### src/rtl/pwm_multi.sv
// pwm_multi: multi-channel PWM driven by one shared period counter.
// Each channel has its own on-count. The block runs edge-aligned or
// center-aligned, and period/active updates are double-buffered so they only
// take effect at a full-cycle boundary.
//
// Ports:
//   clk, reset      rising-edge clock, synchronous active-high reset
//   start           pulse; IDLE -> RUN when period != 0 (captures settings)
//   stop            pulse; RUN -> IDLE (priority over start/load)
//   load            pulse; buffers period/active for the next cycle boundary
//   center_mode     0 = edge-aligned, 1 = center-aligned (sampled on start)
//   period          period (edge) or half-period (center), in clocks
//   active          per-channel on-count, channel i = active[i*WIDTH +: WIDTH]
//   pwm_out         registered PWM outputs
//   running         high while in RUN
//   period_tick     pulse in the last cycle of each full PWM cycle
//   load_ack        pulse in the cycle a buffered update is applied
module pwm_multi #(
    parameter int unsigned WIDTH    = 16,
    parameter int unsigned CHANNELS = 4
) (
    input  logic                      clk,
    input  logic                      reset,
    input  logic                      start,
    input  logic                      stop,
    input  logic                      load,
    input  logic                      center_mode,
    input  logic [WIDTH-1:0]          period,
    input  logic [CHANNELS*WIDTH-1:0] active,
    output logic [CHANNELS-1:0]       pwm_out,
    output logic                      running,
    output logic                      period_tick,
    output logic                      load_ack
);

    localparam int unsigned AW = CHANNELS * WIDTH;

    typedef enum logic {
        IDLE = 1'b0,
        RUN  = 1'b1
    } state_t;

    state_t               state, state_nx;
    logic [WIDTH-1:0]     cnt, cnt_nx;
    logic                 down, down_nx;
    logic                 pending, pending_nx;
    logic                 work_center, work_center_nx;
    logic [WIDTH-1:0]     work_period, work_period_nx;
    logic [AW-1:0]        work_active, work_active_nx;
    logic [WIDTH-1:0]     shadow_period, shadow_period_nx;
    logic [AW-1:0]        shadow_active, shadow_active_nx;
    logic [CHANNELS-1:0]  pwm_nx;
    logic                 tick_nx;
    logic                 ack_nx;
    logic                 at_end;

    // Channel compare. Center mode saturates so that p - a cannot underflow.
    function automatic logic chan_on(input logic [WIDTH-1:0] c,
                                     input logic [WIDTH-1:0] p,
                                     input logic [WIDTH-1:0] a,
                                     input logic             ctr);
        logic on;
        if (!ctr) begin
            on = (c < a);
        end else if (a >= p) begin
            on = 1'b1;
        end else begin
            on = (c >= (p - a));
        end
        return on;
    endfunction

    // Next-state, counter, buffering and output decode.
    // Outputs are registered from the next-cycle values, so they line up
    // with the counter value they describe.
    always_comb begin
        state_nx         = state;
        cnt_nx           = cnt;
        down_nx          = down;
        pending_nx       = pending;
        work_center_nx   = work_center;
        work_period_nx   = work_period;
        work_active_nx   = work_active;
        shadow_period_nx = shadow_period;
        shadow_active_nx = shadow_active;
        pwm_nx           = '0;
        tick_nx          = 1'b0;
        ack_nx           = 1'b0;

        // Last cycle of a full PWM cycle in the current working setup.
        at_end = work_center ? (down && (cnt == '0))
                             : (cnt == (work_period - WIDTH'(1)));

        case (state)
            IDLE: begin
                if (start && (period != '0)) begin
                    state_nx       = RUN;
                    cnt_nx         = '0;
                    down_nx        = 1'b0;
                    work_period_nx = period;
                    work_active_nx = active;
                    work_center_nx = center_mode;
                end
            end
            RUN: begin
                if (stop) begin
                    state_nx = IDLE;
                    cnt_nx   = '0;
                    down_nx  = 1'b0;
                end else begin
                    if (at_end) begin
                        cnt_nx  = '0;
                        down_nx = 1'b0;
                        if (pending) begin
                            work_period_nx = shadow_period;
                            work_active_nx = shadow_active;
                            pending_nx     = 1'b0;
                        end
                    end else if (!work_center) begin
                        cnt_nx = cnt + WIDTH'(1);
                    end else if (!down) begin
                        // Top value is held for a second cycle on the turn.
                        if (cnt == (work_period - WIDTH'(1))) begin
                            down_nx = 1'b1;
                        end else begin
                            cnt_nx = cnt + WIDTH'(1);
                        end
                    end else begin
                        cnt_nx = cnt - WIDTH'(1);
                    end

                    // Shadow capture after the boundary apply: a load in the
                    // boundary cycle is kept for the following boundary.
                    if (load && (period != '0)) begin
                        shadow_period_nx = period;
                        shadow_active_nx = active;
                        pending_nx       = 1'b1;
                    end
                end
            end
            default: state_nx = IDLE;
        endcase

        if (state_nx == RUN) begin
            for (int i = 0; i < int'(CHANNELS); i++) begin
                pwm_nx[i] = chan_on(cnt_nx, work_period_nx,
                                    work_active_nx[i*WIDTH +: WIDTH],
                                    work_center_nx);
            end
            tick_nx = work_center_nx ? (down_nx && (cnt_nx == '0))
                                     : (cnt_nx == (work_period_nx - WIDTH'(1)));
            ack_nx  = tick_nx && pending_nx;
        end
    end

    // State, working/shadow registers and registered outputs.
    always_ff @(posedge clk) begin
        if (reset) begin
            state         <= IDLE;
            cnt           <= '0;
            down          <= 1'b0;
            pending       <= 1'b0;
            work_center   <= 1'b0;
            work_period   <= '0;
            work_active   <= '0;
            shadow_period <= '0;
            shadow_active <= '0;
            pwm_out       <= '0;
            running       <= 1'b0;
            period_tick   <= 1'b0;
            load_ack      <= 1'b0;
        end else begin
            state         <= state_nx;
            cnt           <= cnt_nx;
            down          <= down_nx;
            pending       <= pending_nx;
            work_center   <= work_center_nx;
            work_period   <= work_period_nx;
            work_active   <= work_active_nx;
            shadow_period <= shadow_period_nx;
            shadow_active <= shadow_active_nx;
            pwm_out       <= pwm_nx;
            running       <= (state_nx == RUN);
            period_tick   <= tick_nx;
            load_ack      <= ack_nx;
        end
    end

endmodule
### config.mk
export PLATFORM = ihp-sg13g2
export DESIGN_NAME = pwm_multi
export DESIGN_NICKNAME = d
export VERILOG_FILES = /design/src/rtl/pwm_multi.sv
export SDC_FILE = /design/constraint.sdc
export NUM_CORES = 1
export LEC_CHECK = 0
export ABC_AREA = 1
export BUFFER_PORTS_ARGS = -buffer_cell sg13g2_buf_2
export CORE_UTILIZATION = 36
export CTS_CLUSTER_DIAMETER = 150
export DETAILED_ROUTE_END_ITERATION = 8
export PLACE_DENSITY_LB_ADDON = 0.08
export SETUP_SLACK_MARGIN = 0.2
export SLEW_MARGIN = 10
export SYNTH_ARGS = -nofsm -noshare
export SYNTH_HDL_FRONTEND = slang
export SYNTH_SLANG_ARGS = --single-unit
### constraint.sdc
create_clock -name clk -period 3.83 [get_ports clk]
set_input_delay 0.383 -clock clk [delete_from_list [all_inputs] [get_ports clk]]
set_output_delay 0.383 -clock clk [all_outputs]
set_load 0.01 [all_outputs]
==> run_results.csv, run 1 <==
group,metric,value,unit
timing,holdWs,0.251,ns
floorplanning,tap_cells,0,
setup_path,critPathMaxFanout,8,
power_and_ir_drop,internal_power,5320,uW
power_and_ir_drop,p_per_area,183,nW/um2
finish,stdcell_count,3436,
timing,worst_pin_slew,0.615,ns
synthesis,synth_comb_area_leader,"simple AND/OR/NAND/NOR gates",
floorplanning,initial_core_util,0.365,
synthesis,yosysTopAreaCell,"dfrbpq_1",
clocking,clkLatencyLatePin,0.32,ns
floorplanning,chipWidth,318,um
timing,finClkSkew,0.0174,ns
synthesis,muxShareOfSynthArea,0,
finish,final_cell_area,38600,um2
clocking,cts.clk_slew.worst_paths,0.02,ns
detailed_routing,vias,18500,
global_route,grt_pass1_wl,123000,um
synthesis,seq_area_frac_synth,0.315,
clocking,h-tree-depth,5,
power_and_ir_drop,seqPwrFrac,0.392,
setup_path,critPathArrivalTime,4.47,ns
detailed_routing,drtIter0Drc,909,
setup_path,endpoint_kind,"flip-flop",
timing,setup_violations,7,
global_route,grt_max_degree,17,
detailed_routing,vias_per_cell,5.39,
synthesis,synth_cell_types,35,
global_route,grtUsageTotal,0.105,
setup_path,crit_path_frequent_cell,"buf_1",
clocking,cts_tree,"done",
synthesis,yosysTopAreaCellShare,0.315,
global_route,grt_pass1_vias,18500,
synthesis,synth_ff_type,"dfrbpq_1",
detailed_routing,metal3_length,36900,um
timing,finalHoldViolCount,0,
synthesis,yosys_warnings,1,
synthesis,avgSynthCellArea,11.9,um2
status,status,"finished with violations",
synthesis,synth.area.top_cells,"dfrbpq_1 (32%), nand2_1 (10%), a21oi_1 (7.7%), nor2_1 (7.6%), o21ai_1 (6.5%)",
setup_path,crit_slowest_cell,"dfrbpq_1",
floorplanning,rows,74,
detailed_routing,first_pass_iters,4,
status,violations,"fanout limit, setup timing",
clocking,clockBufferDepth,3,
power_and_ir_drop,power_frac_comb,0.237,
power_and_ir_drop,swShare,0.248,
finish,area_growth,33.7,%
detailed_routing,routed_wl,80400,um
power_and_ir_drop,pwr-share-clk,0.371,
timing,finalMaxSlewViolations,0,
floorplanning,fp.dieH,318,um
clocking,holdBufCountCts,0,
detailed_routing,wl_metal2,40300,um
timing,relSlewSlack,0.755,
power_and_ir_drop,vdd_drop_max,0.00990,V
clocking,cts_buffers,49,
finish,final_layout_size_suffix_gt1_frac,0.145,
place,post_dp_cell_area,34800,um2
timing,rsz0062_at_grt,"yes",
power_and_ir_drop,p_total,7080,uW
floorplanning,coreArea,79100,um2
power_and_ir_drop,leakagePower,2.70,uW
place,dp_hpwl,66200,um
finish,fillCellCount,5069,
floorplanning,die-area,101000,um2
clocking,cts.sinks,186,
power_and_ir_drop,p_switching,1760,uW
synthesis,synth_cells,2430,
clocking,root_buffer,"buf_16",
setup_path,worstPathRequired,4.01,ns
detailed_routing,drc,0,
synthesis,synth-compound-area-share,0.194,
worst_hold_path,hp-class,"in2reg",
finish,fin_nets,3518,
global_route,grt_overflow,0,
finish,diodes,0,
place,dp.cells,3236,
detailed_routing,wl_metal4,3230,um
timing,min_period_over_period,1.12,
detailed_routing,drtAntennaViolNets,0,
timing,drv_fanout,1,
finish,regArea,9110,um2
synthesis,synth.cell_area,28900,um2
synthesis,synth-simple-area-share,0.337,
timing,max_freq,233,MHz
global_route,grt_antenna_before_repair,0,
floorplanning,ioPinCount,93,
timing,period_needed,4.29,ns
setup_path,cp-start-kind,"flip-flop",
place,routabilityCongestion,0.474,
setup_path,cpPeakStageDelay,0.18,ns
place,portBuffers,92,
synthesis,ys_seq_elements,186,
finish,utilization,0.488,
finish,multi_input_comb_area,16900,um2
detailed_routing,detail_route.wl_per_cell,23.4,um
timing,setup_ws,-0.463,ns
job,cap_violations,0,
setup_path,critical_path_class,"reg2reg",
synthesis,synth_xor_xnor_area_share,0.0437,
Yosys cell counts, drive strengths merged, types with 28 or more instances:
cell type	n
buf	150
nand3	117
nand4	38
a21oi	257
nand2	510
nand2b	60
nor2	323
xnor2	77
a22oi	109
nor2b	57
inv	262
o21ai	207
nor3	28
dfrbpq	186
worst max-delay path: cells and delay by family, from the launching register on:
kind                   cells  cell delay [ns]
AO/OA/AOI/OAI              2             0.14
buffers and inverters     34             2.48
flip-flops                 1             0.18
AND/OR/NAND/NOR           14             1.37
placed cells by master (no fill, tap or decap), drive strengths merged:
cell type and count:
a221oi 8, a21oi 257, nor4 14, nand2b 60, or2 3, xnor2 77
nor3 28, buf 965, nand2 510, xor2 10, nand3b 2, o21ai 207
and2 8, nand4 38, inv 268, a21o 3, a22oi 109, nor2 323
nor2b 57, dfrbpq 186, nand3 117, tiehi 186
state kept, by name, summed over array words and instances, names as in the netlist:
register and count:
work_center 1, cnt 16, pending 1, state 1, period_tick 1, shadow_active 64, load_ack 1, work_period 16
down 1, shadow_period 16, work_active 64, pwm_out 4
through the flow:
step / TNS, ns / setup slack [ns]
final: -2.18 / -0.463
after global routing: -4.81 / -0.765
after CTS: -1.26 / -0.226
after detailed placement: -1.45 / -0.275
after global placement: -0.607 / -0.119
after floorplan: 0 / 0.221
worst paths after layout:
| path | from | slack [ns] | cells after the start | to |
|---|---|---|---|---|
| setup / recovery | work_period[1] | -0.46 | 50 | work_active[5] |
| hold / removal | reset | 0.25 | 2 | work_active[38] |
| setup reg to reg | work_period[1] | -0.46 | 50 | work_active[5] |
| hold reg to reg | shadow_active[10] | 0.29 | 2 | shadow_active[10] |
cell families (layout without fill, tap and decap cells):
logic type / Yosys count / after routing
buffers and inverters: 412 / 1233
AO/OA/AOI/OAI: 584 / 584
XOR/XNOR: 87 / 87
AND/OR/NAND/NOR: 1160 / 1160
flip-flops: 186 / 186
other: 1 / 186
power by group through the flow:
stage	Clock, uW	Combinational (uW)	Sequential, uW
finish	2620	1680	2770
global route	2750	1890	2780
CTS	2660	1640	2770
detailed placement	0	1560	2790
global placement	0	1540	2790
floorplan	0	976	2780
layer usage:
metal   global-route usage  part of all wire
Metal3               0.177              0.46
Metal5                   0          0.000025
Metal2               0.244              0.50
Metal4             0.00400             0.040
repair_timing:
action	CTS	global route
setup buffers	114	31
resized for setup	42	60
setup endpoints to repair	6	8
hold endpoints to repair	0	0
pin swaps	22	40
layout make-up:
type,instances,share of cell area
flip-flops and latches,186,0.236
tie cells,186,0.0350
clock buffers,49,0.0576
clock inverters,6,0.000846
inverters,262,0.0394
multi-input cells,1831,0.437
repair buffers,916,0.194
Power figures use the tool's default switching activity.
==> run 2, diff against run 1 <==
CORE_MARGIN = 20   (was unset)
==> run 2 against run 1 <==
Net effect: the flow still finishes with violations (fanout limit, setup timing); flip-flop and latch count did not move; hold slack better by 0.0049 ns; register-to-register slack improved by 0.28 ns; non-clock buffer count fell by 33; total power decreased by 0.11%; count of clock-buffer cells in the layout unchanged; wire length shrank 0.58%; final cell count down 0.96%; critical endpoint is now pwm_out[0]; largest cell class unchanged; largest power group unchanged.
==> run_results.csv, run 2 (synthesis gave the netlist of run 1 again) <==
group,metric,value,unit
setup_path,critPathArrivalTime,4.21,ns
detailed_routing,routed_wl,80000,um
setup_path,crit_slowest_cell,"dfrbpq_1",
global_route,grt_pass1_wl,121000,um
timing,finalSetupTns,-0.690,ns
clocking,cts_buffers,49,
timing,max_freq,249,MHz
detailed_routing,drtIter0Drc,930,
clocking,holdBufCountCts,0,
finish,final_cell_mix,"buf_1 (703), nand2_1 (360), nor2_1 (290)",
floorplanning,rows,74,
power_and_ir_drop,leakagePower,2.73,uW
setup_path,critPathMaxFanout,5,
detailed_routing,vias,18100,
finish,diodes,0,
setup_path,cpPeakStageDelay,0.18,ns
finish,final_layout_size_suffix_gt1_frac,0.145,
clocking,cts.sinks,186,
power_and_ir_drop,vdd_drop_max,0.00388,V
timing,relSlewSlack,0.702,
finish,final_cell_area,38300,um2
power_and_ir_drop,p_per_area,185,nW/um2
finish,layout_commonest_cell,"buf_1",
job,cap_violations,0,
setup_path,endpoint_kind,"flip-flop",
setup_path,critical_path_class,"reg2reg",
floorplanning,ioPinCount,93,
setup_path,worstPathRequired,4.03,ns
detailed_routing,drtAntennaViolNets,0,
floorplanning,die-area,105000,um2
status,status,"finished with violations",
finish,stdcell_count,3403,
floorplanning,tap_cells,0,
place,dp.cells,3277,
detailed_routing,first_pass_iters,5,
place,portBuffers,92,
floorplanning,fp.dieH,323,um
floorplanning,chipWidth,323,um
timing,finClkSkew,0.0215,ns
worst_hold_path,min_path_cells,2,
timing,drv_fanout,1,
timing,setup_violations,6,
timing,setup_ws,-0.188,ns
global_route,grt_overflow,0,
timing,finalHoldViolCount,0,
detailed_routing,drc,0,
global_route,grt_pass1_vias,18100,
detailed_routing,vias_per_cell,5.33,
setup_path,cp-start-kind,"flip-flop",
finish,fillCellCount,5013,
clocking,root_buffer,"buf_16",
finish,area_growth,32.5,%
finish,utilization,0.484,
place,routabilityCongestion,0.484,
place,dp_hpwl,67100,um
global_route,grt_max_degree,17,
clocking,clkLatencyLatePin,0.33,ns
worst_hold_path,hp-class,"in2reg",
status,violations,"fanout limit, setup timing",
global_route,grtUsageTotal,0.101,
global_route,grt_antenna_before_repair,0,
timing,holdWs,0.256,ns
clocking,cts.clk_slew.worst_paths,0.02,ns
timing,finalMaxSlewViolations,0,
setup_path,crit_path_frequent_cell,"nand2_2",
setup_path,worstRegToRegCells,45,
detailed_routing,detail_route.wl_per_cell,23.5,um
timing,period_needed,4.02,ns
timing,min_period_over_period,1.05,
floorplanning,initial_core_util,0.365,
finish,reg.largest.list,"shadow_active x64, work_active x64",
timing,worst_pin_slew,0.746,ns
timing,rsz0062_at_grt,"yes",
clocking,clockBufferDepth,3,
clocking,cts_tree,"done",
clocking,h-tree-depth,5,
place,post_dp_cell_area,35000,um2
floorplanning,coreArea,79100,um2
finish,fin_nets,3485,
## run 2: cell count changes in the layout (fill, tap and decap cells not counted), sizes merged
cell	previous run	this run
buf	965	932
## run 2: worst max-delay path: cells and delay by family, from the launching register on
kind / cells / cell delay [ns]
flops: 1 / 0.18
xor+xnor: 1 / 0.13
compound gates: 3 / 0.25
buf+inv: 7 / 0.71
simple gates: 34 / 2.63
## run 2: layout make-up
class	count	area [um2]	share of cell area
clock buffers	49	2220	0.0580
clock inverters	6	32.7	0.000853
inverters	262	1510	0.0395
multi-input cells	1831	16900	0.441
flip-flops and latches	186	9110	0.238
tie cells	186	1350	0.0353
repair buffers	883	7170	0.187
## run 2: report_power, final
group | internal (uW) | total (uW) | switching (uW)
Combinational | 713 | 1680 | 963
Sequential | 2750 | 2770 | 28.2
Clock | 1860 | 2620 | 761
Total | 5320 | 7070 | 1750
## run 2: stage by stage
step	power, uW	setup WS, ns
finish	7070	-0.188
global route	7410	-0.561
CTS	7060	-0.152
detailed placement	4360	-0.295
global placement	4340	-0.241
floorplan	3760	0.221
## run 2: worst paths after layout
| check | start | end | slack (ns) |
|---|---|---|---|
| max | work_period[1] | pwm_out[0] | -0.19 |
| min | reset | work_active[39] | 0.26 |
| max reg2reg | work_period[1] | pwm_out[0] | -0.19 |
| min reg2reg | shadow_active[25] | shadow_active[25] | 0.29 |
## run 2: timing repair
action                     in CTS  in global routing
hold endpoints to repair        0                  0
gates resized for setup        57                 49
pin swaps                      28                 53
setup buffers                  37                 34
setup endpoints to repair       6                  6
## run 2: routing by layer
metal	global-route usage	vias to the layer above	wire, um
Metal3	0.171	374	36800
Metal1	-	9849	-
Metal4	0.000246	2	2530
Metal2	0.238	7915	40600
Metal5	0	-	35
==> run 3, diff against run 2 <==
==> constraint.sdc (replaced) <==
create_clock -name clk -period 3.83 [get_ports clk]
set_input_delay 0.1915 -clock clk [delete_from_list [all_inputs] [get_ports clk]]
set_output_delay 0.1915 -clock clk [all_outputs]
set_load 0.01 [all_outputs]
==> run 3 against run 2 <==
Net effect: the flow still finishes with violations (fanout limit, setup timing); register-to-register slack worse by 0.09 ns; utilization up 0.62 points; count of clock-buffer cells in the layout stayed put; clock power barely moved; largest power group unchanged; highest routed layer is now Metal4.
==> run_results.csv, run 3 (synthesis gave the netlist of run 1 again) <==
group,metric,value,unit
timing,rsz0062_at_grt,"yes",
finish,final_cell_mix,"buf_1 (693), nand2_1 (362), nor2_1 (286)",
job,cap_violations,0,
setup_path,worstRegToRegCells,44,
detailed_routing,metal3_length,37000,um
timing,setup_violations,6,
floorplanning,die-area,105000,um2
detailed_routing,first_pass_iters,5,
timing,finalSetupTns,-1.39,ns
timing,finClkSkew,0.0280,ns
finish,fin_nets,3513,
global_route,grt_pass1_vias,18300,
timing,setup_ws,-0.274,ns
setup_path,cpPeakStageDelay,0.19,ns
detailed_routing,vias,18400,
setup_path,ff2ff_setup_slack,-0.27,ns
timing,max_freq,244,MHz
setup_path,critPathArrivalTime,4.28,ns
power_and_ir_drop,power_frac_comb,0.239,
status,status,"finished with violations",
power_and_ir_drop,leakagePower,2.69,uW
clocking,root_buffer,"buf_16",
detailed_routing,wl_metal2,40800,um
setup_path,critPathMaxFanout,8,
setup_path,endpoint_kind,"flip-flop",
setup_path,reg2reg_to,"pwm_out[1]",
status,violations,"fanout limit, setup timing",
floorplanning,coreArea,79100,um2
timing,finalHoldViolCount,0,
setup_path,critPathBufInv,19,
clocking,cts.clk_slew.worst_paths,0.02,ns
clocking,cts_tree,"done",
setup_path,rr_startpoint,"work_period[1]",
timing,holdWs,0.110,ns
setup_path,critical_path_class,"reg2reg",
timing,drv_fanout,1,
global_route,grt_pass1_wl,121000,um
floorplanning,fp.dieH,323,um
timing,finalMaxSlewViolations,0,
detailed_routing,routed.top_layer,"Metal4",
clocking,h-tree-depth,5,
finish,diodes,0,
detailed_routing,routed_wl,80200,um
global_route,grtUsageTotal,0.100,
clocking,cts.sinks,186,
clocking,cts_buffers,49,
setup_path,cp.depth,44,
global_route,grt_overflow,0,
timing,worst_pin_slew,0.664,ns
place,portBuffers,92,
power_and_ir_drop,swShare,0.246,
detailed_routing,vias_per_cell,5.37,
timing,period_needed,4.10,ns
place,routabilityCongestion,0.491,
detailed_routing,detail_route.wl_per_cell,23.4,um
floorplanning,chipWidth,323,um
floorplanning,rows,74,
power_and_ir_drop,seqPwrFrac,0.392,
setup_path,crit_path_frequent_cell,"buf_1",
detailed_routing,drtAntennaViolNets,0,
setup_path,cp-startpoint,"work_period[1]",
finish,reg.largest.list,"shadow_active x64, work_active x64",
setup_path,crit_family,"buffers and inverters",
global_route,grt_antenna_before_repair,0,
detailed_routing,drtIter0Drc,879,
detailed_routing,wl_metal4,2430,um
global_route,grt_max_degree,17,
setup_path,cp-start-kind,"flip-flop",
power_and_ir_drop,p_total,7080,uW
floorplanning,ioPinCount,93,
timing,min_period_over_period,1.07,
place,dp_hpwl,67600,um
place,place_ws,-0.283,ns
power_and_ir_drop,p_per_area,182,nW/um2
detailed_routing,drc,0,
timing,relSlewSlack,0.735,
finish,layout_commonest_cell,"buf_1",
setup_path,endpoint,"pwm_out[1]",
power_and_ir_drop,pwr-share-clk,0.369,
clocking,clkLatencyLatePin,0.33,ns
worst_hold_path,hp-class,"in2reg",
setup_path,crit_slowest_cell,"dfrbpq_2",
clocking,clockBufferDepth,3,
power_and_ir_drop,internal_power,5330,uW
floorplanning,initial_core_util,0.365,
finish,area_growth,34.2,%
setup_path,worstPathRequired,4.00,ns
floorplanning,tap_cells,0,
power_and_ir_drop,vdd_drop_max,0.0236,V
finish,final_layout_size_suffix_gt1_frac,0.146,
power_and_ir_drop,p_switching,1740,uW
run 3: stage by stage:
step	instances	instance area (um2)	util
after global placement	3274	35000	0.442
after global routing	3431	38800	0.490
after CTS	3364	37800	0.478
after detailed placement	3274	35000	0.442
after floorplan	2615	30200	-
final	3431	38800	0.490
run 3: power by group through the flow:
stage / Combinational (uW) / Sequential [uW] / Clock (uW)
after floorplan: 976 / 2780 / 0
after global placement: 1550 / 2790 / 0
after detailed placement: 1570 / 2790 / 0
after CTS: 1620 / 2770 / 2650
after global routing: 1900 / 2780 / 2750
final: 1690 / 2770 / 2610
run 3: per-layer routing:
metal | vias to the layer above | GRT usage
Metal4 | 0 | 0.000696
Metal5 | - | 0
Metal2 | 8130 | 0.233
Metal3 | 402 | 0.173
Metal1 | 9906 | -
run 3: worst min path at each step:
stage | end | cells after the start | startpoint
after floorplan | shadow_period[10] | 2 | shadow_period[10]
after global placement | shadow_active[37] | 2 | shadow_active[37]
after detailed placement | shadow_period[5] | 2 | shadow_period[5]
after CTS | shadow_active[15] | 3 | active[15]
after global routing | shadow_period[4] | 3 | period[4]
final | shadow_active[26] | 3 | active[26]
run 3: worst min-delay path, cell delays in order:
cell and delay (ns):
buf_2 0.06, o21ai_1 0.08, a21oi_1 0.03
run 3: layout make-up:
class                      instances  area [um2]
multi-input combinational       1831       16900
clock buffer                      49        2220
fill                            5028       40300
inverter                         262        1510
sequential                       186        9110
clock inverter                     6        32.7
timing repair buffer             911        7650
tie                              186        1350
run 3: timing repair:
action	CTS	global route
resized for setup	65	46
hold endpoints to repair	0	40
hold buffers	0	37
endpoints found under the setup margin	6	6
pin swaps	24	43
setup buffers	35	30
